===== config.mk =====
export PLATFORM = ihp-sg13g2
export DESIGN_NAME = psk_frame_transceiver_flat
export DESIGN_NICKNAME = d
export VERILOG_FILES = /design/src/rtl/psk_pkg.sv /design/src/rtl/psk_frame_transceiver_if.sv /design/src/rtl/psk_sine_rom.sv /design/src/rtl/psk_frame_transceiver.sv /design/src/flat_wrapper.sv
export SDC_FILE = /design/constraint.sdc
export NUM_CORES = 1
export LEC_CHECK = 0
export ABC_AREA = 1
export BUFFER_PORTS_ARGS = -buffer_cell sg13g2_buf_2
export CAP_MARGIN = 10
export CORE_AREA = 20 20 115 155
export CTS_CLUSTER_DIAMETER = 80
export DETAILED_ROUTE_END_ITERATION = 8
export DIE_AREA = 0 0 135 175
export HOLD_SLACK_MARGIN = 0.15
export PLACE_DENSITY = 0.76
export SLEW_MARGIN = 20
export SYNTH_ARGS = -nofsm -noshare
export SYNTH_HDL_FRONTEND = slang
export SYNTH_SLANG_ARGS = --single-unit
export TNS_END_PERCENT = 30

===== constraint.sdc =====
create_clock -name clk -period 2.88 [get_ports clk]
set_input_delay 0.144 -clock clk [delete_from_list [all_inputs] [get_ports clk]]
set_output_delay 0.144 -clock clk [all_outputs]
set_load 0.005 [all_outputs]

===== src/rtl/psk_pkg.sv =====
// Shared types and constants for the PSK frame transceiver.
// Receiver state encoding, QPSK Gray-map phase quarters and sine-ROM initialisation.
package psk_pkg;

    typedef enum logic [2:0] {
        RX_IDLE,
        RX_DATA,
        RX_PARITY,
        RX_STOP,
        RX_WAIT
    } rx_state_e;

    // Phase offsets in quarter periods, indexed by pair value {b[2i+1], b[2i]}
    localparam int QPSK_Q00 = 0;
    localparam int QPSK_Q01 = 1;
    localparam int QPSK_Q11 = 2;
    localparam int QPSK_Q10 = 3;

    localparam real PI = 3.14159265358979;

    // round((2^(dw-1)-1) * sin(2*pi*k/n)), Taylor series on an angle folded into [-pi, pi]
    function automatic int sine_value(int k, int n, int dw);
        real x;
        real term;
        real s;
        real v;
        int  r;
        x = 2.0 * PI * real'(k) / real'(n);
        if (x > PI) x = x - 2.0 * PI;
        term = x;
        s    = x;
        for (int i = 1; i < 12; i++) begin
            term = -term * x * x / real'((2 * i) * (2 * i + 1));
            s    = s + term;
        end
        v = real'((1 << (dw - 1)) - 1) * s;
        if (v >= 0.0) r = $rtoi(v + 0.5);
        else          r = -$rtoi(-v + 0.5);
        return r;
    endfunction

endpackage


===== src/rtl/psk_frame_transceiver_if.sv =====
// Serial-in / modulated-out signal bundle for psk_frame_transceiver.
interface psk_frame_transceiver_if #(
    parameter int DATA_WIDTH = 12
);
    logic                         in;
    logic                         en;
    logic                         mode;
    logic                         done;
    logic                         err;
    logic                         overflow;
    logic                         busy;
    logic signed [DATA_WIDTH-1:0] signal_out;

    modport master (
        output in, en, mode,
        input  done, err, overflow, busy, signal_out
    );

    modport slave (
        input  in, en, mode,
        output done, err, overflow, busy, signal_out
    );
endinterface


===== src/rtl/psk_sine_rom.sv =====
// One-period sine table with a registered read port; output forced to zero when not enabled.
module psk_sine_rom
    import psk_pkg::*;
#(
    parameter int DATA_WIDTH = 12,
    parameter int N          = 16,
    localparam int AW        = $clog2(N)
) (
    input  logic                         clk,
    input  logic                         rst,
    input  logic                         en,
    input  logic [AW-1:0]                addr,
    output logic signed [DATA_WIDTH-1:0] data
);
    logic signed [DATA_WIDTH-1:0] rom [N];
    logic signed [DATA_WIDTH-1:0] data_d;
    logic signed [DATA_WIDTH-1:0] data_q;

    for (genvar k = 0; k < N; k++) begin : g_rom
        localparam int V = sine_value(k, N, DATA_WIDTH);
        assign rom[k] = DATA_WIDTH'(V);
    end

    always_comb begin
        data_d = '0;
        if (en) data_d = rom[addr];
    end

    always_ff @(posedge clk or posedge rst) begin
        if (rst) data_q <= '0;
        else     data_q <= data_d;
    end

    assign data = data_q;
endmodule


===== src/rtl/psk_frame_transceiver.sv =====
// Framed serial byte receiver with parity/stop checking, a small byte FIFO,
// and a BPSK/QPSK sine modulator draining the FIFO back-to-back.
module psk_frame_transceiver
    import psk_pkg::*;
#(
    parameter int DATA_WIDTH         = 12,
    parameter int BYTE_WIDTH         = 8,
    parameter int FIFO_DEPTH         = 4,
    parameter int SAMPLES_PER_SYMBOL = 16,
    parameter int PARITY_EN          = 1
) (
    input logic                     clk,
    input logic                     arst,
    psk_frame_transceiver_if.slave  bus
);
    localparam int N   = SAMPLES_PER_SYMBOL;
    localparam int SW  = $clog2(N);
    localparam int BCW = $clog2(BYTE_WIDTH);
    localparam int AW  = $clog2(FIFO_DEPTH);
    localparam int CW  = AW + 1;

    rx_state_e               rx_state_q, rx_state_d;
    logic [BCW-1:0]          bit_cnt_q, bit_cnt_d;
    logic [BYTE_WIDTH-1:0]   rx_byte_q, rx_byte_d;
    logic                    par_q, par_d;
    logic                    done_q, done_d;
    logic                    err_q, err_d;

    logic [BYTE_WIDTH-1:0]   mem_q [FIFO_DEPTH];
    logic [BYTE_WIDTH-1:0]   mem_d [FIFO_DEPTH];
    logic [AW-1:0]           wr_ptr_q, wr_ptr_d, rd_ptr_q, rd_ptr_d;
    logic [CW-1:0]           count_q, count_d;
    logic                    empty_q, empty_d, full_q, full_d;

    logic                    active_q, active_d;
    logic [SW-1:0]           k_q, k_d;
    logic [BCW-1:0]          sym_q, sym_d, sym_last;
    logic [BYTE_WIDTH-1:0]   mod_byte_q, mod_byte_d;
    logic                    mode_q, mode_d;

    logic                    push, pop, last_sample, frame_ok;
    logic [1:0]              qtr;
    logic [SW-1:0]           offset, rom_addr;

    always_comb begin
        rx_state_d = rx_state_q;
        bit_cnt_d  = bit_cnt_q;
        rx_byte_d  = rx_byte_q;
        par_d      = par_q;
        done_d     = 1'b0;
        err_d      = 1'b0;
        frame_ok   = bus.in && ((PARITY_EN == 0) || !(^{rx_byte_q, par_q}));
        case (rx_state_q)
            RX_IDLE: if (!bus.in) begin
                rx_state_d = RX_DATA;
                bit_cnt_d  = '0;
            end
            RX_DATA: begin
                rx_byte_d = {bus.in, rx_byte_q[BYTE_WIDTH-1:1]};
                bit_cnt_d = bit_cnt_q + 1'b1;
                if (bit_cnt_q == BCW'(BYTE_WIDTH - 1))
                    rx_state_d = (PARITY_EN != 0) ? RX_PARITY : RX_STOP;
            end
            RX_PARITY: begin
                par_d      = bus.in;
                rx_state_d = RX_STOP;
            end
            RX_STOP: begin
                done_d     = frame_ok;
                err_d      = !frame_ok;
                rx_state_d = frame_ok ? RX_IDLE : RX_WAIT;
            end
            RX_WAIT: if (bus.in) rx_state_d = RX_IDLE;
            default: rx_state_d = RX_IDLE;
        endcase
    end

    // A pop on the last sample frees a slot, so a push into a full FIFO still succeeds
    assign sym_last    = mode_q ? BCW'(BYTE_WIDTH / 2 - 1) : BCW'(BYTE_WIDTH - 1);
    assign last_sample = active_q && (k_q == SW'(N - 1)) && (sym_q == sym_last);
    assign pop         = !empty_q && bus.en && (!active_q || last_sample);
    assign push        = done_q && (!full_q || pop);

    always_comb begin
        mem_d    = mem_q;
        wr_ptr_d = wr_ptr_q;
        rd_ptr_d = rd_ptr_q;
        count_d  = count_q;
        if (push) begin
            mem_d[wr_ptr_q] = rx_byte_q;
            wr_ptr_d        = wr_ptr_q + 1'b1;
        end
        if (pop) rd_ptr_d = rd_ptr_q + 1'b1;
        if (push && !pop)      count_d = count_q + 1'b1;
        else if (!push && pop) count_d = count_q - 1'b1;
        empty_d = (count_d == '0);
        full_d  = (count_d == CW'(FIFO_DEPTH));
    end

    always_comb begin
        active_d   = active_q;
        k_d        = k_q;
        sym_d      = sym_q;
        mod_byte_d = mod_byte_q;
        mode_d     = mode_q;
        if (pop) begin
            active_d   = 1'b1;
            k_d        = '0;
            sym_d      = '0;
            mod_byte_d = mem_q[rd_ptr_q];
            mode_d     = bus.mode;
        end else if (active_q) begin
            k_d = k_q + 1'b1;
            if (last_sample) active_d = 1'b0;
            if (k_q == SW'(N - 1)) begin
                sym_d      = sym_q + 1'b1;
                mod_byte_d = mode_q ? (mod_byte_q >> 2) : (mod_byte_q >> 1);
            end
        end
    end

    always_comb begin
        case (mod_byte_q[1:0])
            2'b00:   qtr = 2'(QPSK_Q00);
            2'b01:   qtr = 2'(QPSK_Q01);
            2'b11:   qtr = 2'(QPSK_Q11);
            default: qtr = 2'(QPSK_Q10);
        endcase
        if (mode_q) offset = SW'(int'(qtr) * (N / 4));
        else        offset = mod_byte_q[0] ? '0 : SW'(N / 2);
        rom_addr = k_q + offset;
    end

    always_ff @(posedge clk or posedge arst) begin
        if (arst) begin
            rx_state_q <= RX_IDLE;
            bit_cnt_q  <= '0;
            rx_byte_q  <= '0;
            par_q      <= 1'b0;
            done_q     <= 1'b0;
            err_q      <= 1'b0;
            mem_q      <= '{default: '0};
            wr_ptr_q   <= '0;
            rd_ptr_q   <= '0;
            count_q    <= '0;
            empty_q    <= 1'b1;
            full_q     <= 1'b0;
            active_q   <= 1'b0;
            k_q        <= '0;
            sym_q      <= '0;
            mod_byte_q <= '0;
            mode_q     <= 1'b0;
        end else begin
            rx_state_q <= rx_state_d;
            bit_cnt_q  <= bit_cnt_d;
            rx_byte_q  <= rx_byte_d;
            par_q      <= par_d;
            done_q     <= done_d;
            err_q      <= err_d;
            mem_q      <= mem_d;
            wr_ptr_q   <= wr_ptr_d;
            rd_ptr_q   <= rd_ptr_d;
            count_q    <= count_d;
            empty_q    <= empty_d;
            full_q     <= full_d;
            active_q   <= active_d;
            k_q        <= k_d;
            sym_q      <= sym_d;
            mod_byte_q <= mod_byte_d;
            mode_q     <= mode_d;
        end
    end

    psk_sine_rom #(
        .DATA_WIDTH (DATA_WIDTH),
        .N          (N)
    ) u_rom (
        .clk  (clk),
        .rst  (arst),
        .en   (active_q),
        .addr (rom_addr),
        .data (bus.signal_out)
    );

    assign bus.done     = done_q;
    assign bus.err      = err_q;
    assign bus.overflow = done_q && full_q && !pop;
    assign bus.busy     = active_q;
endmodule


===== src/flat_wrapper.sv =====
// flat-port wrapper written by rule: the top's interface ports become plain ports
module psk_frame_transceiver_flat import psk_pkg::*;
#(
    parameter int DATA_WIDTH         = 12,
    parameter int BYTE_WIDTH         = 8,
    parameter int FIFO_DEPTH         = 4,
    parameter int SAMPLES_PER_SYMBOL = 16,
    parameter int PARITY_EN          = 1
)
  (clk, arst, bus_in, bus_en, bus_mode, bus_done, bus_err, bus_overflow, bus_busy, bus_signal_out);
  psk_frame_transceiver_if #(.DATA_WIDTH(DATA_WIDTH)) bus_i ();
  input logic clk;
  input logic arst;
  input wire logic [$bits(bus_i.in)-1:0] bus_in;
  input wire logic [$bits(bus_i.en)-1:0] bus_en;
  input wire logic [$bits(bus_i.mode)-1:0] bus_mode;
  output wire logic [$bits(bus_i.done)-1:0] bus_done;
  output wire logic [$bits(bus_i.err)-1:0] bus_err;
  output wire logic [$bits(bus_i.overflow)-1:0] bus_overflow;
  output wire logic [$bits(bus_i.busy)-1:0] bus_busy;
  output wire logic [$bits(bus_i.signal_out)-1:0] bus_signal_out;
  assign bus_i.in = bus_in;
  assign bus_i.en = bus_en;
  assign bus_i.mode = bus_mode;
  assign bus_done = bus_i.done;
  assign bus_err = bus_i.err;
  assign bus_overflow = bus_i.overflow;
  assign bus_busy = bus_i.busy;
  assign bus_signal_out = bus_i.signal_out;
  psk_frame_transceiver #(.DATA_WIDTH(DATA_WIDTH), .BYTE_WIDTH(BYTE_WIDTH), .FIFO_DEPTH(FIFO_DEPTH), .SAMPLES_PER_SYMBOL(SAMPLES_PER_SYMBOL), .PARITY_EN(PARITY_EN)) u_core (.clk(clk), .arst(arst), .bus(bus_i));
endmodule

==> flow_metrics.env, run 1 <==
export IMPL_clock_fmax_ghz=0.5734
export IMPL_fin_worst_skew_ps=3.292
export IMPL_placeableCoreArea_sq_um=12510
export IMPL_maxSlewViolCount=0
export IMPL_critPathKind="register to register"
export IMPL_io_pins=21
export IMPL_synth_sequential_area_ratio_pct=56.78
export IMPL_first_global_vias=3076
export IMPL_cts_sinks=85
export IMPL_post_synth_inst_count=453
export IMPL_max_slew_margin_rel_pct=87.32
export IMPL_cp_required_ps=3070
export IMPL_initial_utilization_pct=58.62
export IMPL_ys_seq_elements=85
export IMPL_max_cap_viol_count=0
export IMPL_place_gp_congestion=0.4598
export IMPL_hpwlAfterDp_mm=8.843
export IMPL_status="finished with violations"
export IMPL_fin_crit_sh_pct=60.55
export IMPL_dieHeight_microns=175
export IMPL_synth_warnings=1
export IMPL_final_nets=518
export IMPL_syn2layout_area_growth_pct=9.599
export IMPL_finalHoldViolCount=0
export IMPL_insertedDiodeCount=0
export IMPL_worst_pin_slew_ps=318.0
export IMPL_detail_route_drc_violations=0
export IMPL_failed_checks="max-fanout violations"
export IMPL_leakagePower_nw=321.5
export IMPL_cts_resized=0
export IMPL_ys_top_cells_by_area="sg13g2_dfrbpq_1, sg13g2_nand2_1, sg13g2_o21ai_1, sg13g2_a21oi_1, sg13g2_inv_1"
export IMPL_antenna_found_initial=0
export IMPL_ant_nets=0
export IMPL_netlist_area_leader_share_pct=56.78
export IMPL_timing_hold_worst_class="register to register"
export IMPL_power_density_nw_per_um2=415.2
export IMPL_fin_tns_setup_ps=0
export IMPL_detail_route_vias_per_cell=6.015
export IMPL_final_min_clock_period_ps=1744
export IMPL_first_iter_violations=155
export IMPL_cts_max_level=4
export IMPL_grt_total_usage_pct=7.062
export IMPL_dieArea_sq_um=23630
export IMPL_tritoncts="done"
export IMPL_die_width_microns=135
export IMPL_clkLatencyLatePin_ps=330
export IMPL_max_root_sink_buffers=2
export IMPL_synth_cell_type_count=21
export IMPL_syn_num_nets=458
export IMPL_clock_tree_root_cell="sg13g2_buf_4"
export IMPL_overall_power_consumption_mw=3.337
export IMPL_syn_cell_area_sq_um=7334
export IMPL_number_of_placement_rows=35
export IMPL_worst_ep_arrival_time_ps=1940
export IMPL_routed_wirelength_mm=11.32
export IMPL_tap_cells=0
export IMPL_grt_start_max_net_pins=17
export IMPL_dr_total_vias=3140
export IMPL_unrepaired_setup_endpoints_after_global_routing="false"
export IMPL_post_synthesis_average_cell_area_sq_um=16.19
export IMPL_detail_route_first_pass_iterations=4
export IMPL_globalRoute_totalOverflow=0
export IMPL_finalSetupViolations=0
export IMPL_worst_setup_hold_path_clk_slew_ps=30
export IMPL_portBuffers=20
export IMPL_timing_critical_path_to_type="register"
export IMPL_worst_path_max_fanout=8
export IMPL_cts_buffers_inserted=17
export IMPL_vdd_drop_max_uv=6051
export IMPL_filler_cell_count=629
export IMPL_share_of_post_route_cells_with_drive_strength_above_1_pct=8.429
export IMPL_grt_pass1_wl_mm=18.99
export IMPL_drv_fanout=1
export IMPL_setup_worst_path_start_class="register"
export IMPL_routed_wire_length_per_instance_microns=21.69
export IMPL_synth_largest_area_cell="sg13g2_dfrbpq_1"
layout by cell type (no fill, tap or decap), types with 16 or more instances in the layout:
cell	count
sg13g2_nand2_1	98
sg13g2_dfrbpq_1	85
sg13g2_o21ai_1	57
sg13g2_inv_1	55
sg13g2_buf_1	36
sg13g2_a21oi_1	34
sg13g2_nor2_1	32
sg13g2_buf_2	20
sg13g2_nand3_1	19
sg13g2_a22oi_1	18
sg13g2_buf_8	16
layer usage:
| layer | up-vias | GRT usage (%) | share of wire [%] | wire length (microns) |
|---|---|---|---|---|
| Metal1 | 1684 | - | - | - |
| Metal2 | 1387 | 20.36 | 59 | 6737 |
| Metal3 | 69 | 9.135 | 36 | 4129 |
| Metal4 | 0 | 0 | 4.0 | 457 |
| Metal5 | - | 0 | 0 | 0 |
state kept, by name (all words and copies together), names as in the netlist, 2 cells and up:
signal	count
u_core.k_q	4
u_core.sym_q	3
u_core.bit_cnt_q	3
u_core.mem_q	32
u_core.rx_state_q	3
u_core.wr_ptr_q	2
u_core.rd_ptr_q	2
u_core.u_rom.data	10
u_core.rx_byte_q	8
u_core.count_q	3
u_core.mod_byte_q	8
final timing paths:
path	startpoint	endpoint	slack [ps]	cells past startpoint
max	u_core.k_q[1]	u_core.mem_q[5]	1140	12
min	u_core.rx_byte_q[3]	u_core.rx_byte_q[2]	290	2
max reg2reg	u_core.k_q[1]	u_core.mem_q[5]	1140	12
min reg2reg	u_core.rx_byte_q[3]	u_core.rx_byte_q[2]	290	2
max in group asynchronous	arst	u_core.mem_q[6]	1670	6
min in group asynchronous	arst	u_core.mem_q[16]	480	3
where the power goes:
group / internal, mW / switching [mW]
registers: 1.95 / 0.108
logic: 0.215 / 0.344
clock network: 0.430 / 0.292
through the flow:
stage / setup WS (ps) / instance area, sq um / cells / utilization (%) / hold slack (ps)
6_report: 1136 / 8038 / 522 / 64.25 / 292.9
5_1_grt: 890.6 / 8038 / 522 / 64.25 / 305.1
4_1_cts: 1152 / 8038 / 522 / 64.25 / 293.9
3_5_place_dp: 1178 / 7521 / 490 / 60.12 / 283.9
3_3_place_gp: 1247 / 7521 / 490 / 60.12 / 277.7
2_1_floorplan: 1057 / 7334 / 453 / - / 243.4
repair_timing:
action | CTS | global route
hold endpoints to repair | 10 | 0
endpoints found under the setup margin | 0 | 0
hold buffers | 4 | 0
setup buffers | 0 | 0
cells in the mapped netlist:
| cell | number |
|---|---|
| sg13g2_nor2b_2 | 1 |
| sg13g2_buf_8 | 5 |
| sg13g2_a22oi_1 | 18 |
| sg13g2_nand2_1 | 98 |
| sg13g2_nand2_2 | 3 |
| sg13g2_inv_2 | 3 |
| sg13g2_xnor2_1 | 13 |
| sg13g2_a21oi_1 | 34 |
| sg13g2_o21ai_1 | 57 |
| sg13g2_a221oi_1 | 3 |
| sg13g2_nor3_1 | 2 |
| sg13g2_buf_1 | 9 |
| sg13g2_nand3_1 | 19 |
| sg13g2_dfrbpq_1 | 85 |
| sg13g2_nand2b_1 | 7 |
| sg13g2_buf_4 | 5 |
| sg13g2_nor2_1 | 32 |
| sg13g2_inv_1 | 44 |
| sg13g2_nor2b_1 | 10 |
| sg13g2_xor2_1 | 3 |
| sg13g2_nand4_1 | 2 |
cell families after synthesis:
kind of cell / count (synthesis) / share of synthesized area (%)
xor gates and xnor gates: 16 / 3.167
and+or+nand+nor: 174 / 18.48
buffers and inverters: 66 / 7.052
DFF: 85 / 56.78
AOI/OAI and AO/OA: 112 / 14.51
critical path, stage by stage, from the launching register on:
cell,delay (ps)
sg13g2_dfrbpq_1,250
sg13g2_nand2_2,90
sg13g2_nor2b_2,70
sg13g2_nand2_1,60
sg13g2_nand2_1,60
sg13g2_nand3_1,250
sg13g2_nand2_2,80
sg13g2_nand2_2,80
sg13g2_inv_2,60
sg13g2_nand3_1,140
sg13g2_buf_1,170
sg13g2_buf_1,170
sg13g2_o21ai_1,120
layout make-up:
cell class,instances,area (sq um),share of cell area (%)
Clock buffer,17,391.9,4.876
Inverter,47,261.3,3.251
Sequential cell,85,4164,51.81
Clock inverter,11,59.88,0.7449
Multi-Input combinational cell,302,2653,33.00
Timing Repair Buffer,60,508.0,6.321
(Power assumes the default switching activity.)
==> inputs of run 2 (changes only) <==
ABC_AREA = 0   (was 1)
CORE_AREA = 20 20 120 162   (was 20 20 115 155)
DIE_AREA = 0 0 140 182   (was 0 0 135 175)
PLACE_DENSITY = 0.72   (was 0.76)
clock period = 1.5 ns   (was 2.88 ns; I/O delays follow)
==> run 2 against run 1 <==
Compared with the run above: the run still ends with max-fanout violations unresolved; flip-flop and latch count stayed put; worst hold slack worse by 24 ps; register-to-register slack worse by 1000 ps; cell count is 18% lower; utilization is 3.5 points lower; via count is 13% lower; sequential power is 69% higher; first-iteration DRC count is 48% lower; global-route usage is 0.94 points lower; power is 68% higher; count of clock-buffer cells in the layout stayed put; critical endpoint is now bus_overflow; largest power group unchanged; highest routed layer unchanged.
==> flow_metrics.env, run 2 <==
export IMPL_share_of_post_route_cells_with_drive_strength_above_1_pct=11.97
export IMPL_final_min_clock_period_ps=1409
export IMPL_cts_sinks=85
export IMPL_status="finished with violations"
export IMPL_power_density_nw_per_um2=677.9
export IMPL_insertedDiodeCount=0
export IMPL_drv_fanout=1
export IMPL_final_common_cell="sg13g2_dfrbpq_1"
export IMPL_grt_start_max_net_pins=17
export IMPL_maxSlewViolCount=0
export IMPL_post_synthesis_average_cell_area_sq_um=21.15
export IMPL_final_nets=422
export IMPL_leakagePower_nw=385.6
export IMPL_max_slew_margin_rel_pct=88.87
export IMPL_routed_wl_metal3_mm=4.229
export IMPL_power_share_clock_pct=25.2
export IMPL_hold_path_depth=3
export IMPL_worst_path_max_fanout=5
export IMPL_clock_tree_root_cell="sg13g2_buf_4"
export IMPL_critPathKind="register to primary output"
export IMPL_timing_critical_path_to_type="primary output"
export IMPL_syn_num_nets=351
export IMPL_r2r_start="u_core.sym_q[0]"
export IMPL_power_share_switching_pct=19.84
export IMPL_max_root_sink_buffers=2
export IMPL_worstHoldEndpoint="u_core.bus.err"
export IMPL_syn_cell_area_sq_um=7317
export IMPL_first_global_vias=2745
export IMPL_power_switching_mw=1.110
export IMPL_utilization_pct=60.74
export IMPL_place_gp_congestion=0.4741
export IMPL_detail_route_first_pass_iterations=4
export IMPL_io_pins=21
export IMPL_tritoncts="done"
export IMPL_footprint_of_the_multi_input_gates_sq_um=2934
export IMPL_synth_largest_area_cell="sg13g2_dfrbpq_1"
export IMPL_die_width_microns=140
export IMPL_first_iter_violations=81
export IMPL_grt_total_usage_pct=6.122
export IMPL_worst_r2r_setup_slack_ps=100
export IMPL_detail_route_drc_violations=0
export IMPL_synth_cell_type_count=32
export IMPL_finalSetupViolations=0
export IMPL_seq_power_share_pct=62.4
export IMPL_post_dp_cell_area_sq_um=7715
export IMPL_dieArea_sq_um=25480
export IMPL_initial_utilization_pct=53.86
export IMPL_vdd_drop_max_uv=6456
export IMPL_synth_sequential_area_ratio_pct=56.91
export IMPL_failed_checks="max-fanout violations"
export IMPL_clkLatencyLatePin_ps=340
export IMPL_largest_reg_flops=32
export IMPL_timing_hold_worst_class="input pin to register"
export IMPL_worstHoldStart="bus_in"
export IMPL_post_synth_inst_count=346
export IMPL_most_used_flip_flop_cell_after_synthesis="sg13g2_dfrbpq_1"
export IMPL_detail_route_vias_per_cell=6.411
export IMPL_stdcell_area_sq_um=8252
export IMPL_final_seq_area_sq_um=4164
export IMPL_grt_pass1_wl_mm=17.51
export IMPL_globalRoute_totalOverflow=0
export IMPL_fin_crit_sh_pct=93.94
export IMPL_netlist_area_leader_share_pct=56.91
export IMPL_cts_max_level=4
export IMPL_max_cap_viol_count=0
export IMPL_rr_worst_depth=8
export IMPL_syn2layout_area_growth_pct=12.77
export IMPL_setup_worst_path_start_class="register"
export IMPL_placeableCoreArea_sq_um=13590
export IMPL_ys_seq_elements=85
export IMPL_post_synth_top_count_cell="sg13g2_dfrbpq_1"
export IMPL_filler_cell_count=668
export IMPL_mostFrequentLayoutCells="sg13g2_dfrbpq_1, sg13g2_mux2_1, sg13g2_buf_1, sg13g2_inv_1, sg13g2_buf_2"
export IMPL_synth_warnings=1
export IMPL_worst_pin_slew_ps=279.0
export IMPL_power_internal_mw=4.484
export IMPL_finalHoldViolCount=0
export IMPL_metal4_length_microns=181
export IMPL_wl_metal2_mm=6.400
export IMPL_ys_top_cells_by_area="sg13g2_dfrbpq_1, sg13g2_mux2_1, sg13g2_mux4_1, sg13g2_xnor2_1, sg13g2_o21ai_1"
export IMPL_cts_buffers_inserted=17
export IMPL_worst_setup_hold_path_clk_slew_ps=30
export IMPL_worst_ep_arrival_time_ps=1330
export IMPL_ant_nets=0
export IMPL_routed_wirelength_mm=10.81
export IMPL_timing_rr_end="u_core.mem_q[25]"
export IMPL_number_of_placement_rows=36
export IMPL_antenna_found_initial=0
export IMPL_ys_top_cells_by_count="sg13g2_dfrbpq_1, sg13g2_mux2_1, sg13g2_nand2_1, sg13g2_o21ai_1, sg13g2_xnor2_1"
export IMPL_dieHeight_microns=182
export IMPL_fin_worst_skew_ps=5.531
export IMPL_power_combinational_fraction_pct=12.4
export IMPL_hpwlAfterDp_mm=7.894
export IMPL_dr_total_vias=2731
export IMPL_tap_cells=0
export IMPL_regMostFlops="u_core.mem_q"
export IMPL_clock_fmax_ghz=0.7097
export IMPL_portBuffers=20
export IMPL_cp_required_ps=1420
export IMPL_routed_wire_length_per_instance_microns=25.38
-- run 2: worst max-delay path, stage by stage (launching register included) --
cell	delay, ps
sg13g2_dfrbpq_1	230
sg13g2_nand2_1	80
sg13g2_o21ai_1	150
sg13g2_nand4_1	140
sg13g2_buf_4	120
sg13g2_and2_2	110
sg13g2_and2_1	90
sg13g2_buf_2	70
-- run 2: how the worst max path moves through the flow --
stage,startpoint,slack (ps),to,depth (start not counted)
6_report,u_core.sym_q[0],90,bus_overflow,7
4_1_cts,u_core.sym_q[0],40,bus_overflow,6
3_5_place_dp,u_core.sym_q[0],60,u_core.mem_q[17],7
3_3_place_gp,u_core.k_q[1],110,u_core.mem_q[17],7
2_1_floorplan,u_core.k_q[3],20,u_core.mem_q[26],8
5_1_grt,u_core.sym_q[0],-20,bus_overflow,7
-- run 2: logic make-up (layout without fill, tap and decap cells) --
group                     Yosys count  after routing  synth area share (%)
AOI/OAI and AO/OA                  59             59                 8.177
xor gates and xnor gates           28             28                 5.555
DFF                                85             85                 56.91
and+or+nand+nor                    90             90                 10.96
buffers and inverters              31            111                 3.075
muxes                              53             53                 15.32
-- run 2: area by class of cell --
class	count	share of cell area, %
multi-input combinational	230	35.55
clock inverter	11	0.7256
clock buffer	17	4.749
sequential	85	50.46
inverter	14	0.9455
timing repair buffer	69	7.564
-- run 2: stage by stage --
step | hold slack [ps] | TNS [ps] | std cells | worst slack, ps | total power, mW
2_1_floorplan | 148.5 | 0 | 346 | 19.08 | 4.022
3_3_place_gp | 255.0 | 0 | 393 | 106.4 | 4.187
3_5_place_dp | 258.9 | 0 | 393 | 55.08 | 4.210
4_1_cts | 258.5 | 0 | 425 | 36.83 | 5.629
5_1_grt | 247.7 | -15.78 | 426 | -15.78 | 5.797
6_report | 269.4 | 0 | 426 | 90.94 | 5.594
-- run 2: layer usage --
layer / track usage, % / vias to the layer above / part of all wire [%]
Metal1: - / 1455 / -
Metal2: 16.79 / 1228 / 59
Metal3: 8.669 / 48 / 39
Metal4: 0 / 0 / 1.7
Metal5: 0 / - / 0
-- run 2: power groups by stage --
| stage | clock network, mW | registers [mW] | logic, mW |
|---|---|---|---|
| floorplan | 0 | 3.46 | 0.560 |
| global placement | 0 | 3.52 | 0.669 |
| detailed placement | 0 | 3.52 | 0.688 |
| CTS | 1.44 | 3.49 | 0.699 |
| global route | 1.53 | 3.52 | 0.750 |
| finish | 1.41 | 3.49 | 0.694 |
-- run 2: repair_timing --
action	in CTS	in global routing
setup endpoints to repair	0	17
hold endpoints to repair	19	0
resized for setup	0	1
hold buffers	4	0
setup buffers	0	1
